--- src/rtl/glitcbus_arbiter.sv ---
// -----------------------------------------------------------------------------
// glitcbus_arbiter
//
// Shares the single GLITCBUS master port between NUM_REQ WISHBONE-classic
// requesters. Round-robin grant, bus locked to the owner until it drops cyc,
// registered command forwarding, registered ack/data return, and an ack
// timeout so a hung GLITC cannot stall the other requesters.
//
// Optional build macro:
//   GLITCBUS_ARB_STATS_EN - when defined, timeout_count_o counts timeouts
//                           (saturating at 255, cleared only by rst_i);
//                           otherwise timeout_count_o is tied to 0.
//
// Ports:
//   clk_i, rst_i          clock, synchronous active-high reset
//   req_cyc_i/stb_i/we_i  per-requester WISHBONE controls (one bit each)
//   req_adr_i, req_dat_i  packed per-requester address / write data
//   req_dat_o             shared read data, valid with req_ack_o
//   req_ack_o, req_err_o  one-cycle ack / timeout error to the owner
//   grant_o               one-hot current owner, 0 when idle
//   m_*                   master-side WISHBONE to glitcbus_master
//   busy_o                high whenever the arbiter is not idle
//   timeout_count_o       saturating timeout counter (see macro above)
// -----------------------------------------------------------------------------
module glitcbus_arbiter #(
    parameter int unsigned NUM_REQ        = 2,
    parameter int unsigned TIMEOUT_CYCLES = 255,
    parameter int unsigned ADR_WIDTH      = 16
) (
    input  logic                         clk_i,
    input  logic                         rst_i,
    input  logic [NUM_REQ-1:0]           req_cyc_i,
    input  logic [NUM_REQ-1:0]           req_stb_i,
    input  logic [NUM_REQ-1:0]           req_we_i,
    input  logic [NUM_REQ*ADR_WIDTH-1:0] req_adr_i,
    input  logic [NUM_REQ*32-1:0]        req_dat_i,
    output logic [31:0]                  req_dat_o,
    output logic [NUM_REQ-1:0]           req_ack_o,
    output logic [NUM_REQ-1:0]           req_err_o,
    output logic [NUM_REQ-1:0]           grant_o,
    output logic                         m_cyc_o,
    output logic                         m_stb_o,
    output logic                         m_we_o,
    output logic [ADR_WIDTH-1:0]         m_adr_o,
    output logic [31:0]                  m_dat_o,
    input  logic [31:0]                  m_dat_i,
    input  logic                         m_ack_i,
    output logic                         busy_o,
    output logic [7:0]                   timeout_count_o
);

    localparam int unsigned IdxW       = (NUM_REQ > 2) ? 2 : 1;
    localparam logic [15:0] TimeoutVal = 16'(TIMEOUT_CYCLES);

    typedef enum logic [1:0] {StIdle, StWaitAck, StAck, StHold} state_e;

    state_e                 state_q, state_d;
    logic [IdxW-1:0]        owner_q, owner_d;
    logic [IdxW-1:0]        ptr_q, ptr_d;
    logic [NUM_REQ-1:0]     grant_q, grant_d;
    logic                   m_cyc_q, m_cyc_d;
    logic                   m_stb_q, m_stb_d;
    logic                   m_we_q, m_we_d;
    logic [ADR_WIDTH-1:0]   m_adr_q, m_adr_d;
    logic [31:0]            m_dat_q, m_dat_d;
    logic [31:0]            rdat_q, rdat_d;
    logic [NUM_REQ-1:0]     ack_q, ack_d;
    logic [NUM_REQ-1:0]     err_q, err_d;
    logic                   busy_q, busy_d;
    logic [15:0]            cnt_q, cnt_d;

    logic [NUM_REQ-1:0]     eligible;
    logic                   win_found;
    logic [IdxW-1:0]        win_idx;
    logic [IdxW-1:0]        cand;
    logic [IdxW-1:0]        sel_idx;
    logic                   sel_cyc, sel_stb, sel_we;
    logic [ADR_WIDTH-1:0]   sel_adr;
    logic [31:0]            sel_dat;
    logic [15:0]            cnt_inc;
    logic                   expire;

    assign eligible = req_cyc_i & req_stb_i;
    assign cnt_inc  = cnt_q + 16'd1;
    assign expire   = (cnt_inc == TimeoutVal);

    // Round-robin search: first eligible requester at or after the pointer.
    always_comb begin : rr_search
        win_found = 1'b0;
        win_idx   = '0;
        cand      = '0;
        for (int i = 0; i < NUM_REQ; i++) begin
            cand = IdxW'((32'(ptr_q) + 32'(i)) % NUM_REQ);
            if (!win_found && eligible[cand]) begin
                win_found = 1'b1;
                win_idx   = cand;
            end
        end
    end

    // In IDLE the candidate is the search winner; otherwise the current owner.
    always_comb begin : cmd_mux
        sel_idx = (state_q == StIdle) ? win_idx : owner_q;
        sel_cyc = 1'b0;
        sel_stb = 1'b0;
        sel_we  = 1'b0;
        sel_adr = '0;
        sel_dat = '0;
        for (int k = 0; k < NUM_REQ; k++) begin
            if (IdxW'(k) == sel_idx) begin
                sel_cyc = req_cyc_i[k];
                sel_stb = req_stb_i[k];
                sel_we  = req_we_i[k];
                sel_adr = req_adr_i[k*ADR_WIDTH +: ADR_WIDTH];
                sel_dat = req_dat_i[k*32 +: 32];
            end
        end
    end

    always_comb begin : next_state
        state_d = state_q;
        owner_d = owner_q;
        ptr_d   = ptr_q;
        grant_d = grant_q;
        m_cyc_d = m_cyc_q;
        m_stb_d = m_stb_q;
        m_we_d  = m_we_q;
        m_adr_d = m_adr_q;
        m_dat_d = m_dat_q;
        rdat_d  = rdat_q;
        ack_d   = '0;
        err_d   = '0;
        cnt_d   = cnt_q;

        unique case (state_q)
            StIdle: begin
                if (win_found) begin
                    owner_d          = win_idx;
                    grant_d          = '0;
                    grant_d[win_idx] = 1'b1;
                    m_cyc_d          = 1'b1;
                    m_stb_d          = 1'b1;
                    m_we_d           = sel_we;
                    m_adr_d          = sel_adr;
                    m_dat_d          = sel_dat;
                    cnt_d            = '0;
                    state_d          = StWaitAck;
                end
            end
            StWaitAck: begin
                // An ack in the expiry cycle wins over the timeout.
                if (m_ack_i) begin
                    m_stb_d        = 1'b0;
                    rdat_d         = m_dat_i;
                    ack_d[owner_q] = 1'b1;
                    state_d        = StAck;
                end else if (expire) begin
                    m_stb_d        = 1'b0;
                    m_cyc_d        = 1'b0;
                    err_d[owner_q] = 1'b1;
                    state_d        = StAck;
                end else begin
                    cnt_d = cnt_inc;
                end
            end
            StAck: begin
                // Owner's stb here is still the strobe that was just acked.
                state_d = StHold;
            end
            StHold: begin
                if (!sel_cyc) begin
                    m_cyc_d = 1'b0;
                    grant_d = '0;
                    ptr_d   = IdxW'((32'(owner_q) + 32'd1) % NUM_REQ);
                    state_d = StIdle;
                end else if (sel_stb) begin
                    m_cyc_d = 1'b1;
                    m_stb_d = 1'b1;
                    m_we_d  = sel_we;
                    m_adr_d = sel_adr;
                    m_dat_d = sel_dat;
                    cnt_d   = '0;
                    state_d = StWaitAck;
                end
            end
            default: state_d = StIdle;
        endcase

        busy_d = (state_d != StIdle);
    end

    always_ff @(posedge clk_i) begin
        if (rst_i) begin
            state_q <= StIdle;
            owner_q <= '0;
            ptr_q   <= '0;
            grant_q <= '0;
            m_cyc_q <= 1'b0;
            m_stb_q <= 1'b0;
            m_we_q  <= 1'b0;
            m_adr_q <= '0;
            m_dat_q <= '0;
            rdat_q  <= '0;
            ack_q   <= '0;
            err_q   <= '0;
            busy_q  <= 1'b0;
            cnt_q   <= '0;
        end else begin
            state_q <= state_d;
            owner_q <= owner_d;
            ptr_q   <= ptr_d;
            grant_q <= grant_d;
            m_cyc_q <= m_cyc_d;
            m_stb_q <= m_stb_d;
            m_we_q  <= m_we_d;
            m_adr_q <= m_adr_d;
            m_dat_q <= m_dat_d;
            rdat_q  <= rdat_d;
            ack_q   <= ack_d;
            err_q   <= err_d;
            busy_q  <= busy_d;
            cnt_q   <= cnt_d;
        end
    end

`ifdef GLITCBUS_ARB_STATS_EN
    logic [7:0] tcount_q;
    logic       timeout_evt;

    assign timeout_evt = (state_q == StWaitAck) && !m_ack_i && expire;

    always_ff @(posedge clk_i) begin
        if (rst_i) begin
            tcount_q <= '0;
        end else if (timeout_evt && (tcount_q != 8'hFF)) begin
            tcount_q <= tcount_q + 8'd1;
        end
    end

    assign timeout_count_o = tcount_q;
`else
    assign timeout_count_o = 8'h00;
`endif

    assign req_dat_o = rdat_q;
    assign req_ack_o = ack_q;
    assign req_err_o = err_q;
    assign grant_o   = grant_q;
    assign m_cyc_o   = m_cyc_q;
    assign m_stb_o   = m_stb_q;
    assign m_we_o    = m_we_q;
    assign m_adr_o   = m_adr_q;
    assign m_dat_o   = m_dat_q;
    assign busy_o    = busy_q;

endmodule

--- config.mk ---
export PLATFORM = ihp-sg13g2
export DESIGN_NAME = glitcbus_arbiter
export DESIGN_NICKNAME = d
export VERILOG_FILES = /design/src/rtl/glitcbus_arbiter.sv
export SDC_FILE = /design/constraint.sdc
export NUM_CORES = 1
export LEC_CHECK = 0
export ABC_CLOCK_PERIOD_IN_PS = 1900
export BUFFER_PORTS_ARGS = -buffer_cell sg13g2_buf_4
export CAP_MARGIN = 10
export CORE_AREA = 35 35 178 181
export DETAILED_ROUTE_END_ITERATION = 8
export DIE_AREA = 0 0 213 216
export PLACE_DENSITY = 0.82
export SLEW_MARGIN = 10
export SYNTH_ARGS = -nofsm -noshare
export SYNTH_HDL_FRONTEND = slang
export SYNTH_SLANG_ARGS = --single-unit
--- constraint.sdc ---
create_clock -name clk_i -period 1.9 [get_ports clk_i]
set_input_delay 0.095 -clock clk_i [delete_from_list [all_inputs] [get_ports clk_i]]
set_output_delay 0.095 -clock clk_i [all_outputs]
set_load 0.1 [all_outputs]
# == Word level (Yosys, flattened, before mapping) ==
# Cells that the tools add are included.
# word_totals
reg_bits,110
input_bits,137
output_inout_bits,98
wordCells,113
# op_classes
n_addsub,3
n_lt_le_gt_ge,6
eq_ne,13
muxes,54
n_bitwise,5
reduce_logical,18
# ops
op,count
16-bit two-way mux,9
32-bit two-way mux,4
32-bit one-hot mux with 2 select lines,1
16-bit one-hot mux with 3 select lines,1
16-bit one-hot mux with 2 select lines,1
1-bit two-way mux,24
16-bit by 1-bit adder with 16-bit output (second input constant),1
16-bit by 8-bit equality test with 1-bit output (second input constant),1
2-bit two-way mux,7
2-bit != test (second input constant),7
5-bit AND reduction,2
1-bit by 2-bit < comparator with 1-bit output (second input constant),4
2-bit one-hot mux with 4 select lines,1
3-bit != test (second input constant),2
1-bit one-hot mux with 3 select lines,2
2-bit AND reduction,3
6-bit AND reduction,1
2-bit equality test (second input constant),2
1-bit inverter,4
2-bit one-hot mux with 2 select lines,1
4-bit AND reduction,1
2-bit nonzero test,2
4-bit OR reduction,1
1-bit logical AND,3
11 further kinds,14

# == Depth between registers and ports, before layout ==
# Gate-level depths: netlist of run 1.
# logic_depth
word_depth,13
depth_mapped,12
mapped_depth_nobuf,6

# == Worst setup path after synthesis of run 1 ==
# OpenSTA, ideal clock, no wires.
# synth_path
path_kind,reg-to-reg
from,reg cnt_q[10]
to,reg state_q[0]
setup_time_ns,0.139
arrival_ns,1.245
required_time_ns,1.761
path_slack_ns,0.516
stages_incl_launch_ff,9
path_buffers,2
synth_period_minus_slack_ns,1.384
path_cell_list,dfrbpq_1 > buf_8 > nand4_1 > nor4_2 > nand4_1 > a221oi_1 > buf_4 > or2_2 > a221oi_1
# synth_between
elab_chain_len,5
# synth_rtl
item,line,text
from (decl),70,"logic [15:0] cnt_q, cnt_d;"
from (signal assigned),222,cnt_q <= cnt_d;
16-bit by 1-bit adder with 16-bit output,84,assign cnt_inc = cnt_q + 16'd1;
16-bit by 8-bit equality test with 1-bit output,85,assign expire = (cnt_inc == TimeoutVal);
2-bit two-way mux,157,end else if (expire) begin
2-bit two-way mux,152,if (m_ack_i) begin
2-bit one-hot mux with 4 select lines,135,unique case (state_q)
to (signal assigned),194,state_q <= StIdle;
to (signal assigned),209,state_q <= state_d;
to (decl),57,"state_e state_q, state_d;"
# Every way passes these cells.
# A chain may end at the register's enable or synchronous reset.

# == Worst setup path after layout of run 1 ==
# layout_path
from,reg cnt_q[1]
to,reg state_q[0]
# The elaborated chain is that of the path after synthesis.

==> results of run 1 <==
==> worst max-delay path by stage <==
stage	to	depth (start not counted)
3_5_place_dp	m_dat_o[4]	10
6_report	state_q[0]	7
2_1_floorplan	state_q[0]	8
5_1_grt	state_q[0]	7
4_1_cts	m_adr_o[15]	8
3_3_place_gp	m_dat_o[9]	10
==> critical path: stages (launching register included) <==
cell,delay (ns)
dfrbpq_1,0.25
nand4_1,0.30
nor3_1,0.26
or4_2,0.16
a221oi_1,0.07
buf_1,0.16
or2_2,0.17
a221oi_1,0.13
==> synth_stat cells (4+ instances only) <==
cell type / number
inv_1: 10
and3_1: 4
a21oi_1: 52
o21ai_1: 22
nand3b_1: 6
buf_8: 4
nor3_1: 58
buf_1: 38
buf_2: 11
dfrbpq_1: 110
nor2_1: 119
nand2_1: 75
and2_1: 5
mux2_1: 50
buf_4: 6
nand2b_1: 8
nand3_1: 10
nand4_1: 7
nor2b_1: 5
==> power groups by stage <==
stage	logic, mW	clock network, mW	registers, mW
detailed placement	1.72	0	3.51
CTS	1.77	1.94	3.49
global placement	1.70	0	3.50
global route	1.87	2.02	3.50
floorplan	0.477	0	4.17
finish	1.77	1.92	3.49
==> flip-flops by register name, summed over array words and instances, names as in the netlist <==
name       count
busy_o         1
cnt_q         16
grant_o        2
m_adr_o       16
m_cyc_o        1
m_dat_o       32
m_stb_o        1
m_we_o         1
owner_q        1
ptr_q          1
req_ack_o      2
req_dat_o     32
req_err_o      2
state_q        2
==> cell families after synthesis <==
logic type      share of synthesized area (%)
compound gates                           7.30
simple gates                             24.8
buf+inv                                  6.06
other cells                             0.142
mux                                      8.89
flops                                    52.8
==> cell type report <==
type                    count  area (um2)  share of cell area [%]
flip-flops and latches    110        5390                    34.7
repair buffers            316        4250                    27.4
multi-input cells         438        4190                    27.0
tie cells                 118         856                    5.52
clock buffers              17         749                    4.83
inverters                  11        61.7                   0.398
clock inverters             2        10.9                  0.0702
==> metal layers <==
layer / global-route usage, % / share of wire (%) / routed length (um)
Metal2: 25.4 / 62 / 19300
Metal3: 11.1 / 35 / 10800
Metal4: 0.156 / 3.7 / 1160
Metal5: 0 / 0 / 0
==> qor.txt, run 1 <==
Violated checks - fanout limit
Nets - 1,149
Final setup vio count - 0
Sinks on Clock Net - 110
Dpl ws - 0.254 ns
Number of global-route vias before repair - 5,728
Post-Syn Area - 10,200 um2
DP Wirelength - 25.5 mm
CTS tree - done
Initial DRT Pass Iterations - 4
Worst-case reg-to-reg path depth - 7
Post-CTS Resized - 0
Total CTS buffers - 17
CTS Hold Buffers Added - 32
Clock power frac - 26.7%
Post-route setup slack - 0.240 ns
WL final - 31.3 mm
Max clock buf depth - 2
PwrDens - 463 nW/um2
Post-synthesis register bit count - 110
IO Pins - 235
Gr ovfl total - 0
RD Place Congestion - 0.586
Dpl cell area - 14,200 um2
Net Sw Frac - 26.7%
Distinct cells, synth - 32
Die height - 216 um
Syn_area_per_cell - 16.5 um2
Worst Setup SP - cnt_q[1]
Maximum vdd drop - 6060 uV
DR vias/cell - 5.57
IO buf count - 226
Worst Setup Path Type - register to register
Number of diodes - 0
Register share of total power - 48.6%
Routed len/inst - 30.9 um
Largest net degree at the start of global routing - 17
Fin. Hold Viols - 0
Flop2flop setup slack - 0.24 ns
Post-synth top area share - 52.8%
DR iter-0 viols - 379
Worst EP arrival - 1.81 ns
Slew @ Worst Pin - 0.284 ns
Initial antenna violation count - 0
Main flop type after synthesis - dfrbpq_1
Max-capacitance violation count - 0
Final Power - 7.18 mW
Setup Fix Bufs, Post-CTS - 0
Total Die Area - 46,000 um2
Area growth from synthesis to layout - 51.9%
Number of remaining DRC errors - 0
H-tree levels - 4
Post-DRT Antenna Nets - 0
Final hold slack - 0.0253 ns
Slew Limit Fails - 0
Hold Crit Class - primary input to register
Largest cells by area after synthesis - dfrbpq_1 53%, mux2_1 8.9%, nor2_1 8.5%
Fraction of layout cells with a size suffix above 1 - 25.1%
Final clock skew - 0.00486 ns
Critical path endpoint category - register
Initial Utilization - 51.2%
Outcome - complete, but fails checks
Largest area contributor in the netlist - dfrbpq_1
Maximum clock frequency - 602 MHz
Tapcell Cnt - 0
Critical Path Start Type - register
Post-Place Cells - 961
Net Sw Power - 1.92 mW
Clock latency on the worst-skew pair - 0.29 ns
Minimum clock period - 1.66 ns
Chip width - 213 um
Layout Cells excl Fill - 1,012
Hold endpoint - req_dat_o[3]
Setup TNS - 0 ns
Sequential fraction of the synthesis area - 52.8%
Final core utilization - 77.8%
Fill cell count - 822
Row count - 37
Vias - 5,637
Worst Hold Launch - m_dat_i[3]
Critical R2R Launch - cnt_q[1]
Commonest non-fill, non-tap cell in the layout - buf_4
Final cycle utilization of the critical path - 87.4%
Clk slew on worst S/H paths - 0.03 ns
CP max FO - 8
Finished layout cell area - 15,500 um2
Core area - 19,900 um2
Internal power - 5.26 mW
Cells after synthesis - 620
Slew HR - 88.7%
Crit Reg-Reg Endpoint - state_q[0]
Root Driver - buf_8
WHS Path Cells - 3
Pins over their fanout limit - 1
Yosys warns - 1
Commonest cells after routing, fill and taps aside - 227 x buf_4, 119 x nor2_1, 110 x dfrbpq_1, 110 x tiehi, 75 x nand2_1
Static Leak - 413 nW
Comb pwr share - 24.7%
RSZ-0062 raised after global routing - no
First-pass GRT wire length - 44.9 mm
Tot GR Track Use - 8.83%
WP data required - 2.05 ns
Note: power is estimated with default switching activity, not from simulation.
==> run 2, diff against run 1 <==
- ABC_AREA: not set -> 1
- CORE_AREA: 35 35 178 181 -> 35 35 198 201
- CTS_BUF_LIST: not set -> sg13g2_buf_4
- DIE_AREA: 0 0 213 216 -> 0 0 233 236
- PLACE_DENSITY: 0.82 -> 0.65
==> run 2 against run 1 <==
  * The flow still finishes with violations (fanout limit)
  * Synthesized area rose by 0.16%
  * Register-to-register slack got worse by 0.19 ns
  * Design area rose by 3.8%
  * Global-route usage fell by 1.5 points
  * Sequential power rose by 3%
  * Critical path type unchanged
  * Largest power group unchanged
==> qor.txt, run 2 <==
Post-synthesis register bit count - 110 (unchanged)
Layout Cells excl Fill - 1,140 (+13%)
DP Wirelength - 25.2 mm (-1.1%)
Row count - 43 (+16%)
Total Die Area - 55,000 um2 (+20%)
Largest net degree at the start of global routing - 17 (unchanged)
Critical path endpoint category - register
Final Power - 6.59 mW (-8.1%)
IO buf count - 226 (unchanged)
Main combinational cell family by area after synthesis - compound AO/OA/AOI/OAI gates
WL final - 30.4 mm (-2.6%)
Flop2flop setup slack - 0.05 ns (-0.19 ns)
Initial DRT Pass Iterations - 4 (unchanged)
Static Leak - 765 nW (+85%)
Violated checks - fanout limit
Crit Reg-Reg Endpoint - req_err_o[1]
Area growth from synthesis to layout - 57.5%
CTS tree - done
Metal4 WL - 729 um (-37%)
Max clock buf depth - 2 (unchanged)
Metal3 Wirelength - 11.8 mm (+8.5%)
Post-Place Cells - 1,043 (+8.5%)
CP max FO - 4 (-4)
Tot GR Track Use - 7.30% (-1.5 points)
Max-capacitance violation count - 0 (unchanged)
Syn_area_per_cell - 15.4 um2 (-6.5%)
First-pass GRT wire length - 44.1 mm (-1.8%)
Critical R2R Launch - cnt_q[1]
RD Place Congestion - 0.569 (-2.9%)
Initial Utilization - 38.7% (-13 points)
WL Metal2 - 18.0 mm (-6.7%)
Setup TNS - 0 ns (unchanged)
Complex-gate fraction of the synthesized area - 20.2% (+13 points)
Commonest non-fill, non-tap cell in the layout - buf_4
Number of global-route vias before repair - 5,861 (+2.3%)
Number of remaining DRC errors - 0 (unchanged)
Top-count cell post-synth - a21oi_1
Post-Syn Area - 10,200 um2 (+0.16%)
Maximum clock frequency - 540 MHz (-10%)
Clk slew on worst S/H paths - 0.06 ns (+0.03 ns)
DR vias/cell - 4.95 (-11%)
WHS Path Cells - 3 (unchanged)
Worst EP arrival - 2.04 ns (+0.23 ns)
Hold Crit Class - primary input to register
Sequential fraction of the synthesis area - 52.7% (-0.085 points)
Final clock skew - 0.00897 ns (+0.00411 ns)
Distinct cells, synth - 30 (-6.3%)
Main flop type after synthesis - dfrbpq_1
Cells after synthesis - 664 (+7.1%)
Fin. Hold Viols - 0 (unchanged)
Final hold slack - 0.0200 ns (-0.00537 ns)
Largest area contributor in the netlist - dfrbpq_1
Largest cells by area after synthesis - dfrbpq_1 53%, a21oi_1 13%, o21ai_1 7.6%
Slew Limit Fails - 0 (unchanged)
Gr ovfl total - 0 (unchanged)
Final core utilization - 60.9% (-17 points)
H-tree levels - 4 (unchanged)
PwrDens - 409 nW/um2 (-12%)
Post-DRT Antenna Nets - 0 (unchanged)
Final setup vio count - 0 (unchanged)
Fraction of layout cells with a size suffix above 1 - 27.1% (+2.0 points)
Slew @ Worst Pin - 0.183 ns (-0.101 ns)
Core area - 26,400 um2 (+33%)
IO Pins - 235 (unchanged)
Vias - 5,645 (+0.14%)
Total CTS buffers - 17 (unchanged)
RSZ-0062 raised after global routing - yes
Critical Path Start Type - register
CP cell instances - nand2_2 > nor2_2 > nand3_1 > buf_2 > buf_2 > xnor2_1 > nand2_1 > a21oi_1 > nand2_1 > nor2_1 > nand2_1 > nor2_1 > nand2_1 > nor2b_2 > nand3_1 > buf_2 > buf_8 > nor3_2 > and2_1
WP data required - 2.09 ns (+0.04 ns)
CP peak stage delay - 0.20 ns (-0.10 ns)
Post-synth top area share - 52.7% (-0.085 points)
Simple-Gate Fraction of Synth Area - 17.7% (-7.1 points)
Initial antenna violation count - 0 (unchanged)
Critical-path top delay cell - dfrbpq_2
Maximum vdd drop - 4310 uV (-29%)
Nets - 1,264 (+10%)
Final cycle utilization of the critical path - 97.4% (+10 points)
Outcome - complete, but fails checks
Minimum clock period - 1.85 ns (+0.191 ns)
Yosys warns - 1 (unchanged)
DR iter-0 viols - 283 (-25%)
Number of diodes - 0 (unchanged)
Commonest cells in the netlist - 142 x a21oi_1, 110 x dfrbpq_1, 86 x o21ai_1
Root Driver - buf_4
Slew HR - 92.7% (+4.0 points)
Pins over their fanout limit - 1 (unchanged)
Die height - 236 um (+9.3%)
Worst-case reg-to-reg path depth - 19 (+12)
Mux cell area share after synthesis - 0.177% (-8.7 points)
Worst Hold Launch - req_dat_i[53]
Worst Setup Path Type - register to register
Sinks on Clock Net - 110 (unchanged)
Routed len/inst - 26.7 um (-14%)
Hold endpoint - m_dat_o[21]
Top cell by count, worst path - nand2_1
Commonest cells after routing, fill and taps aside - 248 x buf_4, 142 x a21oi_1, 110 x tiehi
Clock latency on the worst-skew pair - 0.30 ns (about the same)
Tapcell Cnt - 0 (unchanged)
Xor/xnor share of the synthesized area - 0.852% (+0.85 points)
Chip width - 233 um (+9.4%)
==> run 2: cell types whose count changed after synthesis, moves of 22 or more <==
cell	previous run	this run
nor2_1	119	25
o21ai_1	22	86
mux2_1	50	1
nor2_2	0	22
a21oi_1	52	142
nor3_1	58	3
inv_1	10	55
nor2b_1	5	49
nand2_1	75	48
==> run 2: cell type report <==
type	count	area, um2
flip-flops and latches	110	5400
tie cells	118	856
inverters	56	310
fillers	1430	10300
clock inverters	15	81.6
clock buffers	17	247
repair buffers	386	5210
multi-input cells	438	4000
==> run 2: worst max path at each step <==
stage | from | slack (ns) | end | cells after the start
4_1_cts | cnt_q[3] | 0.04 | cnt_q[3] | 15
3_3_place_gp | cnt_q[3] | 0.05 | cnt_q[0] | 15
5_1_grt | cnt_q[1] | -0.12 | req_err_o[1] | 19
6_report | cnt_q[1] | 0.05 | req_err_o[1] | 19
3_5_place_dp | cnt_q[3] | -0.02 | cnt_q[3] | 15
2_1_floorplan | cnt_q[0] | 0.004 | cnt_q[0] | 15
==> run 2: report_power, final <==
group          internal [mW]  switching (mW)
combinational          0.728            1.39
clock                  0.352           0.505
sequential              3.49           0.119
total                   4.57            2.02
==> run 2: repair_timing <==
action	CTS	global route
pin swaps	0	13
setup buffers	3	2
resized for setup	0	19
hold endpoints to repair	56	7
hold buffers	53	7
endpoints found under the setup margin	18	59
==> run 2: cell families after synthesis <==
group / count (synthesis)
buf+inv: 114
simple gates: 203
flops: 110
xor+xnor: 6
compound gates: 228
mux: 1
other cells: 2
==> run 2: worst max-delay path: cells and delay by family, from the launching register on <==
| kind | cells | cell delay, ns |
|---|---|---|
| AOI/OAI and AO/OA | 1 | 0.08 |
| xor gates and xnor gates | 1 | 0.09 |
| buffers and inverters | 4 | 0.42 |
| DFF | 1 | 0.20 |
| and+or+nand+nor | 13 | 0.97 |
==> run 2: routing by layer <==
layer / up-vias / share of wire, % / global-route usage (%)
Metal2: 2413 / 59 / 20.1
Metal1: 3118 / - / -
Metal4: 0 / 2.4 / 0
Metal3: 114 / 39 / 10.2
Metal5: - / 0 / 0
==> run 2: metrics by stage <==
step,instance area [um2],setup slack [ns]
2_1_floorplan,11100,0.00438
4_1_cts,15900,0.0388
3_3_place_gp,14700,0.0471
5_1_grt,16100,-0.116
3_5_place_dp,14700,-0.0196
6_report,16100,0.0494
==> run 3, diff against run 2 <==
- ABC_AREA: 1 -> not set
- ABC_CLOCK_PERIOD_IN_PS: 1900 -> 2100
- CTS_BUF_LIST: sg13g2_buf_4 -> not set
- clock period: 1.9 -> 2.1 ns (I/O delays scaled with it)
==> run 3 against run 2 <==
  * The flow still finishes with violations (fanout limit)
  * Non-clock buffer count fell by 72
  * Worst hold slack improved by 0.066 ns
  * First-iteration DRC count fell by 36%
  * Critical endpoint is now state_q[0]
  * Largest cell class unchanged
  * Highest routed layer unchanged
==> qor.txt, run 3 (same netlist as run 1, synthesis figures left out) <==
Max clock buf depth - 2 (unchanged)
Static Leak - 798 nW (+4.3%)
Number of diodes - 0 (unchanged)
H-tree levels - 4 (unchanged)
DP Wirelength - 24.5 mm (-2.8%)
Sinks on Clock Net - 110 (unchanged)
Initial DRT Pass Iterations - 4 (unchanged)
Vias - 5,142 (-8.9%)
Critical path endpoint category - register
Pins over their fanout limit - 1 (unchanged)
IO buf count - 226 (unchanged)
Row count - 43 (unchanged)
Final cycle utilization of the critical path - 83.1% (-14 points)
Number of remaining DRC errors - 0 (unchanged)
Largest net degree at the start of global routing - 17 (unchanged)
Initial Utilization - 38.6% (-0.062 points)
Root Driver - buf_8
Core area - 26,400 um2 (unchanged)
Gr ovfl total - 0 (unchanged)
Nets - 1,147 (-9.3%)
Chip width - 233 um (unchanged)
RSZ-0062 raised after global routing - no
Fraction of layout cells with a size suffix above 1 - 25.5% (-1.6 points)
PwrDens - 417 nW/um2 (+1.9%)
Slew Limit Fails - 0 (unchanged)
Initial antenna violation count - 0 (unchanged)
Clk slew on worst S/H paths - 0.03 ns (-0.03 ns)
Total CTS buffers - 17 (unchanged)
Tot GR Track Use - 6.97% (-0.33 points)
Slew @ Worst Pin - 0.300 ns (+0.118 ns)
Post-DRT Antenna Nets - 0 (unchanged)
First-pass GRT wire length - 42.5 mm (-3.8%)
Commonest non-fill, non-tap cell in the layout - buf_4
DR vias/cell - 5.09 (+2.8%)
Dpl cell area - 14,200 um2 (-3.2%)
Fin. Hold Viols - 0 (unchanged)
Worst EP arrival - 1.91 ns (-0.13 ns)
Max-capacitance violation count - 0 (unchanged)
IO Pins - 235 (unchanged)
WL final - 29.0 mm (-4.6%)
DR iter-0 viols - 182 (-36%)
Minimum clock period - 1.74 ns (-0.106 ns)
Violated checks - fanout limit
Finished layout cell area - 15,500 um2 (-3.7%)
Die height - 236 um (unchanged)
Setup TNS - 0 ns (unchanged)
Slew HR - 88.0% (-4.7 points)
Outcome - complete, but fails checks
Post-CTS Resized - 0 (unchanged)
Commonest cells after routing, fill and taps aside - 227 x buf_4, 119 x nor2_1, 110 x dfrbpq_1, 110 x tiehi, 75 x nand2_1
Area growth from synthesis to layout - 51.9%
Final clock skew - 0.00494 ns (-0.00403 ns)
Tapcell Cnt - 0 (unchanged)
Clock latency on the worst-skew pair - 0.30 ns (about the same)
Hold Crit Class - primary input to register
Maximum vdd drop - 7060 uV (+64%)
Worst Setup Path Type - register to register
Total Die Area - 55,000 um2 (unchanged)
CP max FO - 8 (+4)
Number of global-route vias before repair - 5,538 (-5.5%)
RD Place Congestion - 0.565 (-0.77%)
Maximum clock frequency - 573 MHz (+6.1%)
Fill cell count - 1,454 (+1.7%)
WP data required - 2.26 ns (+0.17 ns)
Final setup vio count - 0 (unchanged)
CTS tree - done
Critical Path Start Type - register
Routed len/inst - 28.7 um (+7.6%)
run 3: cell count changes in the layout (fill, tap and decap cells not counted), sizes merged, moves of 49 or more:
cell and change:
a21oi -90, nor3 +53, nor2 +72, mux2 +49
o21ai -64, inv -58
run 3: worst paths after layout:
kind                              startpoint           end  slack, ns  cells past startpoint
worst min-delay path            req_cyc_i[1]       owner_q       0.09                      4
worst max register to register      cnt_q[1]    state_q[0]       0.36                      7
worst max-delay path                cnt_q[1]    state_q[0]       0.36                      7
worst min register to register  req_dat_o[0]  req_dat_o[0]       0.30                      2
run 3: routing by layer:
metal   wire length (um)  GRT usage, %  vias to the layer above  part of all wire [%]
Metal1                 -             -                     2821                     -
Metal2             16600          18.4                     2260                    57
Metal3             12000          10.3                       61                    41
Metal4               434        0.0550                        0                   1.5
Metal5                 0             0                        -                     0
run 3: area by class of cell:
class                      count  area (um2)  area share, %
tie                          118         856           5.52
sequential                   110        5390           34.7
multi-input combinational    438        4190           27.0
clock inverter                 2        10.9         0.0702
timing repair buffer         314        4260           27.4
clock buffer                  17         749           4.83
inverter                      11        61.7          0.398
run 3: power by group:
part	internal [mW]	switching, mW
registers	3.08	0.0702
clock network	1.14	0.582
logic	0.539	1.05
run 3: worst max-delay path, cell delays in order (launching register included):
cell and delay, ns:
dfrbpq_1 0.24, nand4_1 0.31, nor4_2 0.30, nand4_1 0.18
a221oi_1 0.17, buf_1 0.21, or2_2 0.14, a221oi_1 0.06
run 3: what timing repair did:
| item | 4_1_cts | 5_1_grt |
|---|---|---|
| hold buffers | 33 | 0 |
| hold endpoints to repair | 32 | 0 |
| setup buffers | 0 | 0 |
| setup endpoints to repair | 0 | 0 |
run 3: through the flow:
stage          power (mW)  hold WS, ns  std cells  setup slack [ns]  utilization [%]
2_1_floorplan        4.20        0.211        736             0.716                -
3_3_place_gp         4.73        0.265        958             0.346             53.7
3_5_place_dp         4.74        0.266        958             0.337             53.7
4_1_cts              6.52       0.0678       1010             0.327             58.6
5_1_grt              6.69       0.0738       1010             0.120             58.6
6_report             6.47       0.0859       1010             0.355             58.6
